===== src/rtl/des_key_shift_sched.sv =====
// DES key-schedule C/D rotator: loads a PC1-permuted key and emits one rotated CD word per round.
// Optional end-of-schedule self-check enabled by defining DES_KEY_SCHED_CHECK_EN.
module des_key_shift_sched #(
  parameter int unsigned P_KEY_W   = 56,
  parameter bit          P_RESTART = 1'b0
) (
  input  logic               i_Clk,
  input  logic               i_Rst,
  input  logic               i_Start,
  input  logic [P_KEY_W-1:0] i_Key,
  input  logic               i_Decrypt,
  input  logic               i_Ready,
  output logic [P_KEY_W-1:0] o_Data,
  output logic               o_Valid,
  output logic [3:0]         o_Round,
  output logic               o_Busy,
  output logic               o_Done,
  output logic               o_Err
);

  localparam int unsigned H = P_KEY_W / 2;

  typedef enum logic [0:0] {StIdle, StRun} state_e;

  state_e             state_q, state_d;
  logic [P_KEY_W-1:0] cd_q, cd_d;
  logic [3:0]         round_q, round_d;
  logic               done_q, done_d;
  logic               dec_q, dec_d;
  logic               load, accept, final_accept;

  function automatic logic [H-1:0] rot_half(input logic [H-1:0] x, input logic [1:0] amt,
                                            input logic right);
    case (amt)
      2'd0:    rot_half = x;
      2'd1:    rot_half = right ? {x[0], x[H-1:1]} : {x[H-2:0], x[H-1]};
      default: rot_half = right ? {x[1:0], x[H-1:2]} : {x[H-3:0], x[H-1:H-2]};
    endcase
  endfunction

  // Decrypt round 1 uses no shift so its CD equals the loaded key.
  function automatic logic [1:0] shift_amt(input logic [3:0] r, input logic dec);
    if (r == 4'd0)                                   shift_amt = dec ? 2'd0 : 2'd1;
    else if (r == 4'd1 || r == 4'd8 || r == 4'd15)   shift_amt = 2'd1;
    else                                             shift_amt = 2'd2;
  endfunction

  function automatic logic [P_KEY_W-1:0] shift_cd(input logic [P_KEY_W-1:0] cd, input logic dec,
                                                  input logic [3:0] r);
    logic [1:0] amt;
    amt      = shift_amt(r, dec);
    shift_cd = {rot_half(cd[P_KEY_W-1:H], amt, dec), rot_half(cd[H-1:0], amt, dec)};
  endfunction

  assign load         = i_Start && (state_q == StIdle || P_RESTART);
  assign accept       = (state_q == StRun) && i_Ready;
  assign final_accept = accept && (round_q == 4'd15);

  always_comb begin
    state_d = state_q;
    cd_d    = cd_q;
    round_d = round_q;
    dec_d   = dec_q;
    done_d  = 1'b0;
    if (load) begin
      state_d = StRun;
      cd_d    = shift_cd(i_Key, i_Decrypt, 4'd0);
      round_d = 4'd0;
      dec_d   = i_Decrypt;
    end else if (accept) begin
      if (round_q == 4'd15) begin
        state_d = StIdle;
        done_d  = 1'b1;
      end else begin
        cd_d    = shift_cd(cd_q, dec_q, round_q + 4'd1);
        round_d = round_q + 4'd1;
      end
    end
  end

  always_ff @(posedge i_Clk) begin
    if (i_Rst) begin
      state_q <= StIdle;
      cd_q    <= '0;
      round_q <= '0;
      done_q  <= 1'b0;
      dec_q   <= 1'b0;
    end else begin
      state_q <= state_d;
      cd_q    <= cd_d;
      round_q <= round_d;
      done_q  <= done_d;
      dec_q   <= dec_d;
    end
  end

  assign o_Data  = cd_q;
  assign o_Valid = (state_q == StRun);
  assign o_Busy  = (state_q == StRun);
  assign o_Round = round_q;
  assign o_Done  = done_q;

`ifdef DES_KEY_SCHED_CHECK_EN
  logic [P_KEY_W-1:0] shadow_q;
  logic [P_KEY_W-1:0] cd_total;
  logic               err_q;

  // Decrypt totals 27 right shifts, so one more right step realigns with the key.
  assign cd_total = dec_q ? {rot_half(cd_q[P_KEY_W-1:H], 2'd1, 1'b1),
                             rot_half(cd_q[H-1:0], 2'd1, 1'b1)} : cd_q;

  always_ff @(posedge i_Clk) begin
    if (i_Rst) begin
      shadow_q <= '0;
      err_q    <= 1'b0;
    end else begin
      if (final_accept && cd_total != shadow_q) err_q <= 1'b1;
      if (load) shadow_q <= i_Key;
    end
  end

  assign o_Err = err_q;
`else
  assign o_Err = 1'b0;
`endif

endmodule

===== config.mk =====
export PLATFORM = asap7
export DESIGN_NAME = des_key_shift_sched
export DESIGN_NICKNAME = d
export VERILOG_FILES = /design/src/rtl/des_key_shift_sched.sv
export SDC_FILE = /design/constraint.sdc
export NUM_CORES = 1
export LEC_CHECK = 0
export BUFFER_PORTS_ARGS = -buffer_cell BUFx2_ASAP7_75t_R
export CORE_UTILIZATION = 36
export CORNER = BC
export CTS_CLUSTER_DIAMETER = 8
export DETAILED_ROUTE_END_ITERATION = 7
export SETUP_SLACK_MARGIN = 20.0
export SKIP_CTS_REPAIR_TIMING = 1
export SLEW_MARGIN = 20
export SYNTH_ARGS = -nofsm -noshare
export SYNTH_HDL_FRONTEND = slang
export SYNTH_SLANG_ARGS = --single-unit
export TNS_END_PERCENT = 1

===== constraint.sdc =====
# times in ps, capacitances in fF
create_clock -name i_Clk -period 320 [get_ports i_Clk]
set_input_delay 16 -clock i_Clk [delete_from_list [all_inputs] [get_ports i_Clk]]
set_output_delay 16 -clock i_Clk [all_outputs]
set_load 5 [all_outputs]

==> results_dict.tcl, run 1 <==
set metrics [dict create \
    run_status "finished clean" \
    fin_crit_ps 259 \
    hold_end "o_Round[1]" \
    critPathTopFamily "simple AND/OR/NAND/NOR gates" \
    ys_warn_count 1 \
    arrival_ps 299 \
    powerDensity_nw_per_um2 10600 \
    final_cell_mix "AO21x1 (136), BUFx2 (125), INVx1 (101), OA211x2 (98), DFFHQNx1 (62)" \
    rr_worst_depth 6 \
    min_from "i_Ready" \
    cts_buffers 9 \
    yosysSeqAreaShare 0.202 \
    syn_area_um2 90.7 \
    first_pass_iters 4 \
    worstMarginPinSlew_ps 153 \
    ff2ff_setup_slack_ps 61 \
    root_buffer "BUFx4" \
    clkSlewWorstSetupHoldPaths_ps 16 \
    dieArea_um2 320 \
    ys_types 30 \
    postSynthCellCount 831 \
    grt_max_degree 57 \
    row_count 58 \
    tns_ps 0 \
    numPortBuffers 123 \
    final_max_slew_viol_count 0 \
    drt-m2-wl_um 848 \
    worstSkewPairLatency_ps 48 \
    rsz0062_at_grt "no" \
    grtUsageTotal 0.0849 \
    routed-wl-m3_mm 1.17 \
    route.m4.wl_um 185 \
    wire_per_inst_um 2.25 \
    cp-end-kind "register" \
    final_common_cell "AO21x1" \
    maxCapViolCount 0 \
    setup_viol 0 \
    max_slew_margin 0.523 \
    place.gp.congestion 0.554 \
    crit_path_max_incr_delay_ps 57 \
    h-tree-depth 3 \
    period_share 0.810 \
    nNetsFinal 955 \
    hold_viol 0 \
    start_util 0.366 \
    drc_errors 0 \
    viasPerCell 7.58 \
    crit_type "reg -> reg" \
    synth_nets 892 \
    grt-ovfl-total 0 \
    cp_cell_sequence "OR3x1 -> OA21x2 -> NAND2x1 -> BUFx6f -> AO21x1 -> OA211x2" \
    drive_above_1_share 0.404 \
    vdd.ir_drop.worst_uv 2940 \
    hpwl_mm 1.54 \
    die_w_um 17.9 \
    finClkSkew_ps 3.08 \
    cts_buffer_depth 2 \
    critPathMaxFanout 29 \
    hold_class "in -> reg" \
    fp.coreArea_um2 248 \
    synth-seq-cells 63 \
    cts_tree "done" \
    vias 7690 \
    n_antenna_cell 0 \
    cp-start-kind "register" \
    required_ps 360 \
    p_leak_nw 62.5 \
    cts_sinks 63 \
    place_area_um2 97.5 \
    grt_first_pass_wirelength_mm 3.58 \
    max_freq_mhz 3860 \
    die_y_um 17.9 \
    rr_startpoint "o_Round[0]" \
    path_buf_inv 1 \
    synth_area_per_cell_um2 0.109 \
    wl_mm 2.29 \
    io_pins 125 \
    grt_pass1_vias 7114 \
    crit_slowest_cell "DFFHQNx1" \
    hold_depth 4 \
    antenna_left 0 \
    finalInstanceArea_um2 99.2 \
    areaGrowthSynthToFinish_pct 9.33 \
    timing.rr.end "o_Data[6]" \
    drtIter0Drc 256 \
]
[state kept, by name, indices dropped and copies added (netlist names)]
signal   flops
o_Busy       1
o_Done       1
o_Data      56
o_Round      4
dec_q        1
[cells in the mapped netlist (all sizes together)]
| library cell | n | area share |
|---|---|---|
| OR3 | 44 | 0.042 |
| NAND2 | 49 | 0.047 |
| OA21 | 3 | 0.0034 |
| OA211 | 98 | 0.13 |
| AOI21 | 3 | 0.0039 |
| NAND3 | 1 | 0.0032 |
| AND4 | 2 | 0.0022 |
| BUF | 89 | 0.084 |
| AND2 | 39 | 0.038 |
| AOI22 | 1 | 0.0016 |
| OR2 | 7 | 0.0067 |
| OR5 | 1 | 0.0013 |
| AOI211 | 1 | 0.0019 |
| AO21 | 136 | 0.13 |
| DFFHQN | 63 | 0.20 |
| TIELO | 1 | 0.00048 |
| AND3 | 44 | 0.043 |
| OAI21 | 3 | 0.0039 |
| AO22 | 1 | 0.0016 |
| NOR2 | 72 | 0.10 |
| INV | 104 | 0.050 |
| AO221 | 54 | 0.087 |
| OR4 | 15 | 0.017 |
[report_power, final]
part / leakage, nW / internal, mW / switching (mW) / total (mW)
Sequential: 10.2 / 0.333 / 0.0441 / 0.377
Combinational: 51.0 / 0.216 / 0.233 / 0.449
Clock: 1.27 / 0.114 / 0.114 / 0.228
[kinds of logic after synthesis]
logic type	Yosys count	synth area share
AOI/OAI and AO/OA	300	0.360
and+or+nand+nor	274	0.303
buffers and inverters	193	0.134
DFF	63	0.202
other	1	0.000482
[worst min-delay path: cells and delay by family]
kind | cells | cell delay (ps)
AOI/OAI and AO/OA | 1 | 7
buffers and inverters | 1 | 15
and+or+nand+nor | 2 | 24
[per-stage QoR]
| stage | hold slack [ps] | worst slack [ps] | cells | util | power [mW] |
|---|---|---|---|---|---|
| after floorplan | 26.7 | 127 | 831 | - | 0.760 |
| after global placement | 49.8 | 68.0 | 998 | 0.393 | 0.835 |
| after detailed placement | 49.4 | 65.8 | 998 | 0.393 | 0.836 |
| after CTS | -2.56 | 69.0 | 1014 | 0.400 | 1.06 |
| after global routing | 0.353 | 54.2 | 1015 | 0.400 | 1.09 |
| final | 2.64 | 60.7 | 1015 | 0.400 | 1.06 |
[worst max-delay path by stage]
stage	startpoint	to	slack, ps	cells past startpoint
floorplan	o_Busy	o_Data[33]	127	6
global placement	o_Round[0]	o_Data[6]	68	6
detailed placement	o_Round[0]	o_Data[6]	66	6
CTS	o_Round[0]	o_Data[6]	69	6
global route	o_Round[0]	o_Data[6]	54	6
finish	o_Round[0]	o_Data[6]	61	6
[layout make-up]
cell class / instances / area (um^2)
clock buffer: 14 / 1.53
clock inverter: 2 / 0.146
fill: 1387 / 149
inverter: 104 / 4.59
multi-input combinational: 574 / 60.1
sequential: 63 / 18.4
tap: 116 / 3.38
tie: 1 / 0.0437
timing repair buffer: 141 / 11.0
[routing by layer]
layer	track usage	part of all wire	vias to the layer above
M2	0.186	0.37	4118
M4	0.0259	0.081	84
M1	-	-	3061
M5	0.0221	0.035	0
M7	0	0	-
M6	0	0	0
M3	0.178	0.51	427
Note: power is estimated with default switching activity, not from simulation.
==> run 2: changes to the inputs <==
--- a/config.mk
+++ b/config.mk
@@ -5,6 +5,7 @@
 export SDC_FILE = /design/constraint.sdc
 export NUM_CORES = 1
 export LEC_CHECK = 0
+export ABC_AREA = 1
 export BUFFER_PORTS_ARGS = -buffer_cell BUFx2_ASAP7_75t_R
 export CORE_UTILIZATION = 36
 export CORNER = BC
==> constraint.sdc (replaced) <==
# times in ps, capacitances in fF
create_clock -name i_Clk -period 212 [get_ports i_Clk]
set_input_delay 10.6 -clock i_Clk [delete_from_list [all_inputs] [get_ports i_Clk]]
set_output_delay 10.6 -clock i_Clk [all_outputs]
set_load 5 [all_outputs]
==> run 2 against run 1 <==
Against the previous run:
- first-iteration DRC count is 58% lower
- register-to-register slack got worse by 42 ps
- die area is 12% higher
- combinational power grew 81%
- non-clock buffer count rose by 58
- power up 70%
- maximum frequency is 34% higher
- routed wire length is 4.6% higher
==> results_dict.tcl, run 2 <==
set metrics [dict create \
    final_max_slew_viol_count 0 \
    finClkSkew_ps 2.72 \
    nNetsFinal 1078 \
    crit_type "reg -> reg" \
    max_freq_mhz 5180 \
    cp-end-kind "register" \
    synth_nets 958 \
    drc_errors 0 \
    rsz0062_at_grt "yes" \
    n_antenna_cell 0 \
    synth_area_per_cell_um2 0.115 \
    yosys-top-cells-area "AOI21x1 (29%), DFFHQNx1 (18%), NOR2x1 (10%)" \
    period_share 0.911 \
    drive_above_1_share 0.258 \
    max_slew_margin 0.739 \
    drtIter0Drc 107 \
    grt_first_pass_wirelength_mm 3.79 \
    postSynthCellCount 897 \
    crit_path_max_incr_delay_ps 58 \
    clkPwrFrac 0.238 \
    cts_buffer_depth 2 \
    yosysTopAreaCellShare 0.288 \
    power_switching_uw 723 \
    cp_cell_sequence "BUFx6f -> BUFx6f -> NOR2x1 -> AOI21x1 -> NOR3x1 -> OAI21x1 -> AOI21x1" \
    fin_ws_ps 18.8 \
    path_buf_inv 2 \
    first_pass_iters 4 \
    syn_area_um2 103 \
    hold_class "in -> reg" \
    cts_tree "done" \
    synth-seq-cells 63 \
    die_w_um 18.9 \
    h-tree-depth 3 \
    place_inst 1094 \
    final_cell_mix "AOI21x1 (254), BUFx2 (155), NOR2x1 (115), INVx1 (92), AO21x1 (85)" \
    arrival_ps 232 \
    cts_sinks 63 \
    total_power_mw 1.79 \
    final_common_cell "AOI21x1" \
    vias 8128 \
    areaGrowthSynthToFinish_pct 13.8 \
    pre_cts_ws_ps 13.0 \
    wl_mm 2.39 \
    numPortBuffers 123 \
    intPower_mw 1.07 \
    die_y_um 18.9 \
    postLayoutCoreUtil 0.415 \
    critPathTopFamily "flip-flops" \
    p_leak_nw 68.7 \
    maxCapViolCount 0 \
    ys_types 23 \
    synth_largest_area_cell "AOI21x1" \
    crit_slowest_cell "DFFHQNx3" \
    worstSkewPairLatency_ps 47 \
    grt_max_degree 59 \
    viasPerCell 7.09 \
    stdcell_count 1146 \
    worstMarginPinSlew_ps 83.7 \
    largest_reg_flops 56 \
    yosysMostFrequentCell "AOI21x1" \
    grtUsageTotal 0.0813 \
    ys_warn_count 1 \
    grt_pass1_vias 7310 \
    root_buffer "BUFx4" \
    antenna_left 0 \
    row_count 62 \
    wire_per_inst_um 2.09 \
    run_status "finished clean" \
    hpwl_mm 1.79 \
    place.gp.congestion 0.542 \
    vdd.ir_drop.worst_uv 4350 \
    powerDensity_nw_per_um2 15300 \
    tns_ps 0 \
    hold_viol 0 \
    dieArea_um2 357 \
    required_ps 251 \
    p_comb_frac 0.454 \
    fp.coreArea_um2 282 \
    cp-start-kind "register" \
    clkSlewWorstSetupHoldPaths_ps 17 \
    cts_buffers 9 \
    synthTopCellsByCount "AOI21x1 (254), NOR2x1 (117), INVx1 (92)" \
    grt-ovfl-total 0 \
    critPathMaxFanout 27 \
    p_seq_frac 0.308 \
    fin_crit_ps 193 \
    yosysSeqAreaShare 0.179 \
    io_pins 125 \
    swShare 0.404 \
    start_util 0.365 \
    setup_viol 0 \
    yosys_most_used_dff "DFFHQNx1" \
    async_flop_share 0 \
]
## run 2: final timing paths
path                   start    endpoint  slack, ps  cells after the start
setup / recovery       dec_q  o_Data[17]         19                      7
hold / removal         i_Rst      o_Done          2                      2
setup reg to reg       dec_q  o_Data[17]         19                      7
hold reg to reg   o_Data[44]  o_Data[44]         49                      2
## run 2: routing by layer
metal	wire (um)	vias to the layer above	global-route usage
M1	-	3264	-
M2	1030	4457	0.201
M3	1140	356	0.157
M4	181	51	0.0243
M5	40	0	0.0134
M6	0	0	0
M7	0	-	0
## run 2: cell type report
class,instances,area [um^2]
inverters,95,4.20
repair buffers,199,17.4
fillers,1476,165
tie cells,1,0.0437
flip-flops and latches,63,18.5
well taps,124,3.62
clock buffers,16,2.13
multi-input cells,648,71.3
## run 2: cell families (layout without fill, tap and decap cells)
logic type / Yosys count / count (layout) / share of synthesized area
AND/OR/NAND/NOR: 219 / 219 / 0.229
other: 1 / 1 / 0.000425
AO/OA/AOI/OAI: 429 / 429 / 0.462
flip-flops: 63 / 63 / 0.179
buffers and inverters: 185 / 310 / 0.129
## run 2: per-stage QoR
stage | area, um^2 | hold WS (ps)
2_1_floorplan | 103 | 21.3
3_3_place_gp | 112 | 34.0
3_5_place_dp | 112 | 34.5
4_1_cts | 114 | -18.3
5_1_grt | 117 | 1.46
6_report | 117 | 1.53
## run 2: power by group through the flow
stage / Clock [mW] / Combinational [mW] / Sequential (mW)
after floorplan: 0 / 0.681 / 0.560
after global placement: 0 / 0.798 / 0.568
after detailed placement: 0 / 0.801 / 0.568
after CTS: 0.431 / 0.802 / 0.553
after global routing: 0.446 / 0.853 / 0.554
final: 0.426 / 0.814 / 0.551
==> run 3: changes to the inputs <==
--- a/config.mk
+++ b/config.mk
@@ -7,13 +7,12 @@
 export LEC_CHECK = 0
 export ABC_AREA = 1
 export BUFFER_PORTS_ARGS = -buffer_cell BUFx2_ASAP7_75t_R
-export CORE_UTILIZATION = 36
+export CORE_UTILIZATION = 40
 export CORNER = BC
 export CTS_CLUSTER_DIAMETER = 8
 export DETAILED_ROUTE_END_ITERATION = 7
 export SETUP_SLACK_MARGIN = 20.0
 export SKIP_CTS_REPAIR_TIMING = 1
-export SLEW_MARGIN = 20
 export SYNTH_ARGS = -nofsm -noshare
 export SYNTH_HDL_FRONTEND = slang
 export SYNTH_SLANG_ARGS = --single-unit
==> run 3 against run 2 <==
Against the previous run:
- via count rose by 0.60%
- non-clock buffer count fell by 6
- sequential cell count unchanged
- global-route usage grew 0.63 points
- cell area rose by 0.50%
- sequential share of layout area shrank 0.078 points
- hold slack improved by 1.2 ps
- highest routed layer unchanged
==> results_dict.tcl, run 3 (synthesis gave the netlist of run 2 again) <==
set metrics [dict create \
    ff2ff_setup_slack_ps 19 \
    areaGrowthSynthToFinish_pct 14.4 \
    die_w_um 18.0 \
    worstMarginPinSlew_ps 102 \
    final_cell_mix "AOI21x1 (254), BUFx2 (153), NOR2x1 (98), INVx1 (92), AO21x1 (85)" \
    cts_tree "done" \
    period_share 0.911 \
    vias 8177 \
    cp-end-kind "register" \
    wire_per_inst_um 2.10 \
    hpwl_mm 1.70 \
    io_pins 125 \
    cp-startpoint "dec_q" \
    cts_sinks 63 \
    multi_input_area_um2 72.3 \
    wl_mm 2.38 \
    grt_max_degree 84 \
    crit_type "reg -> reg" \
    area.sequential_um2 18.5 \
    drt-m2-wl_um 993 \
    row_count 59 \
    grt_first_pass_wirelength_mm 3.78 \
    h-tree-depth 3 \
    arrival_ps 232 \
    cts_buffer_depth 2 \
    max_slew_margin 0.682 \
    hold_class "in -> reg" \
    drtIter0Drc 181 \
    tns_ps 0 \
    drc_errors 0 \
    cp-start-kind "register" \
    fillCellCount 1395 \
    critPathTopFamily "flip-flops" \
    max_freq_mhz 5180 \
    stdcell_count 1134 \
    run_status "finished clean" \
    grt-ovfl-total 0 \
    final_common_cell "AOI21x1" \
    p_leak_nw 68.8 \
    dieArea_um2 325 \
    n_antenna_cell 0 \
    worstSkewPairLatency_ps 48 \
    rr_startpoint "dec_q" \
    cp_cell_sequence "BUFx3 -> BUFx6f -> BUFx6f -> NOR2x1 -> AOI21x1 -> NOR3x1 -> OAI21x1 -> AOI21x1" \
    setup_viol 0 \
    rsz0062_at_grt "yes" \
    route.m4.wl_um 181 \
    total_power_mw 1.83 \
    crit_path_max_incr_delay_ps 57 \
    critPathMaxFanout 23 \
    fin_ws_ps 18.9 \
    root_buffer "BUFx4" \
    grtUsageTotal 0.0876 \
    crit_end "o_Data[34]" \
    cts_buffers 9 \
    antenna_left 0 \
    hold_viol 0 \
    routed-wl-m3_mm 1.15 \
    numPortBuffers 123 \
    place_inst 1083 \
    drive_above_1_share 0.271 \
    powerDensity_nw_per_um2 15500 \
    fp.coreArea_um2 255 \
    first_pass_iters 4 \
    start_util 0.404 \
    rr_worst_depth 8 \
    nNetsFinal 1072 \
    die_y_um 18.0 \
    crit_slowest_cell "DFFHQNx3" \
    grt_pass1_vias 7588 \
    timing.rr.end "o_Data[34]" \
    clkSlewWorstSetupHoldPaths_ps 19 \
    maxCapViolCount 0 \
    final_max_slew_viol_count 0 \
    viasPerCell 7.21 \
    required_ps 251 \
    finClkSkew_ps 3.64 \
    path_buf_inv 3 \
    fin_crit_ps 193 \
    largest_reg_flops 56 \
    worst-path-stages 8 \
    pre_cts_ws_ps 13.6 \
    place.gp.congestion 0.535 \
    postLayoutCoreUtil 0.462 \
    vdd.ir_drop.worst_uv 4480 \
]
## run 3: metrics by stage
stage	hold WS [ps]	area, um^2
6_report	2.77	118
3_3_place_gp	34.3	111
4_1_cts	-18.4	113
5_1_grt	2.43	118
3_5_place_dp	34.4	111
2_1_floorplan	21.3	103
## run 3: layer usage
layer  GRT usage  part of all wire  up-vias
M4        0.0223             0.076       58
M7             0                 0        -
M6             0                 0        0
M1             -                 -     3252
M3         0.174              0.48      369
M2         0.213              0.42     4498
M5        0.0164             0.021        0
## run 3: report_power, final
part           internal [mW]  switching [mW]
combinational          0.315           0.504
sequential             0.507          0.0487
clock                  0.256           0.195
total                   1.08           0.749
## run 3: cell type report
cell class,count,share of cell area
clock buffer,14,0.0175
clock inverter,2,0.00149
inverter,95,0.0357
multi-input combinational,648,0.614
sequential,63,0.157
tap,118,0.0292
tie,1,0.000372
timing repair buffer,193,0.145
## run 3: worst min-delay path by stage
stage,from,to,slack (ps),depth (start not counted)
final,i_Key[18],o_Data[19],3,6
after global routing,i_Key[38],o_Data[38],2,5
after CTS,i_Start,o_Busy,-18,2
after detailed placement,i_Start,o_Busy,34,2
after global placement,i_Start,o_Busy,34,2
after floorplan,i_Start,o_Busy,21,1
## run 3: worst register-to-register path: stages, from the launching register on
cell      delay (ps)
DFFHQNx3          57
BUFx3             19
BUFx6f            15
BUFx6f            23
NOR2x1            28
AOI21x1           11
NOR3x1            12
OAI21x1           10
AOI21x1           11
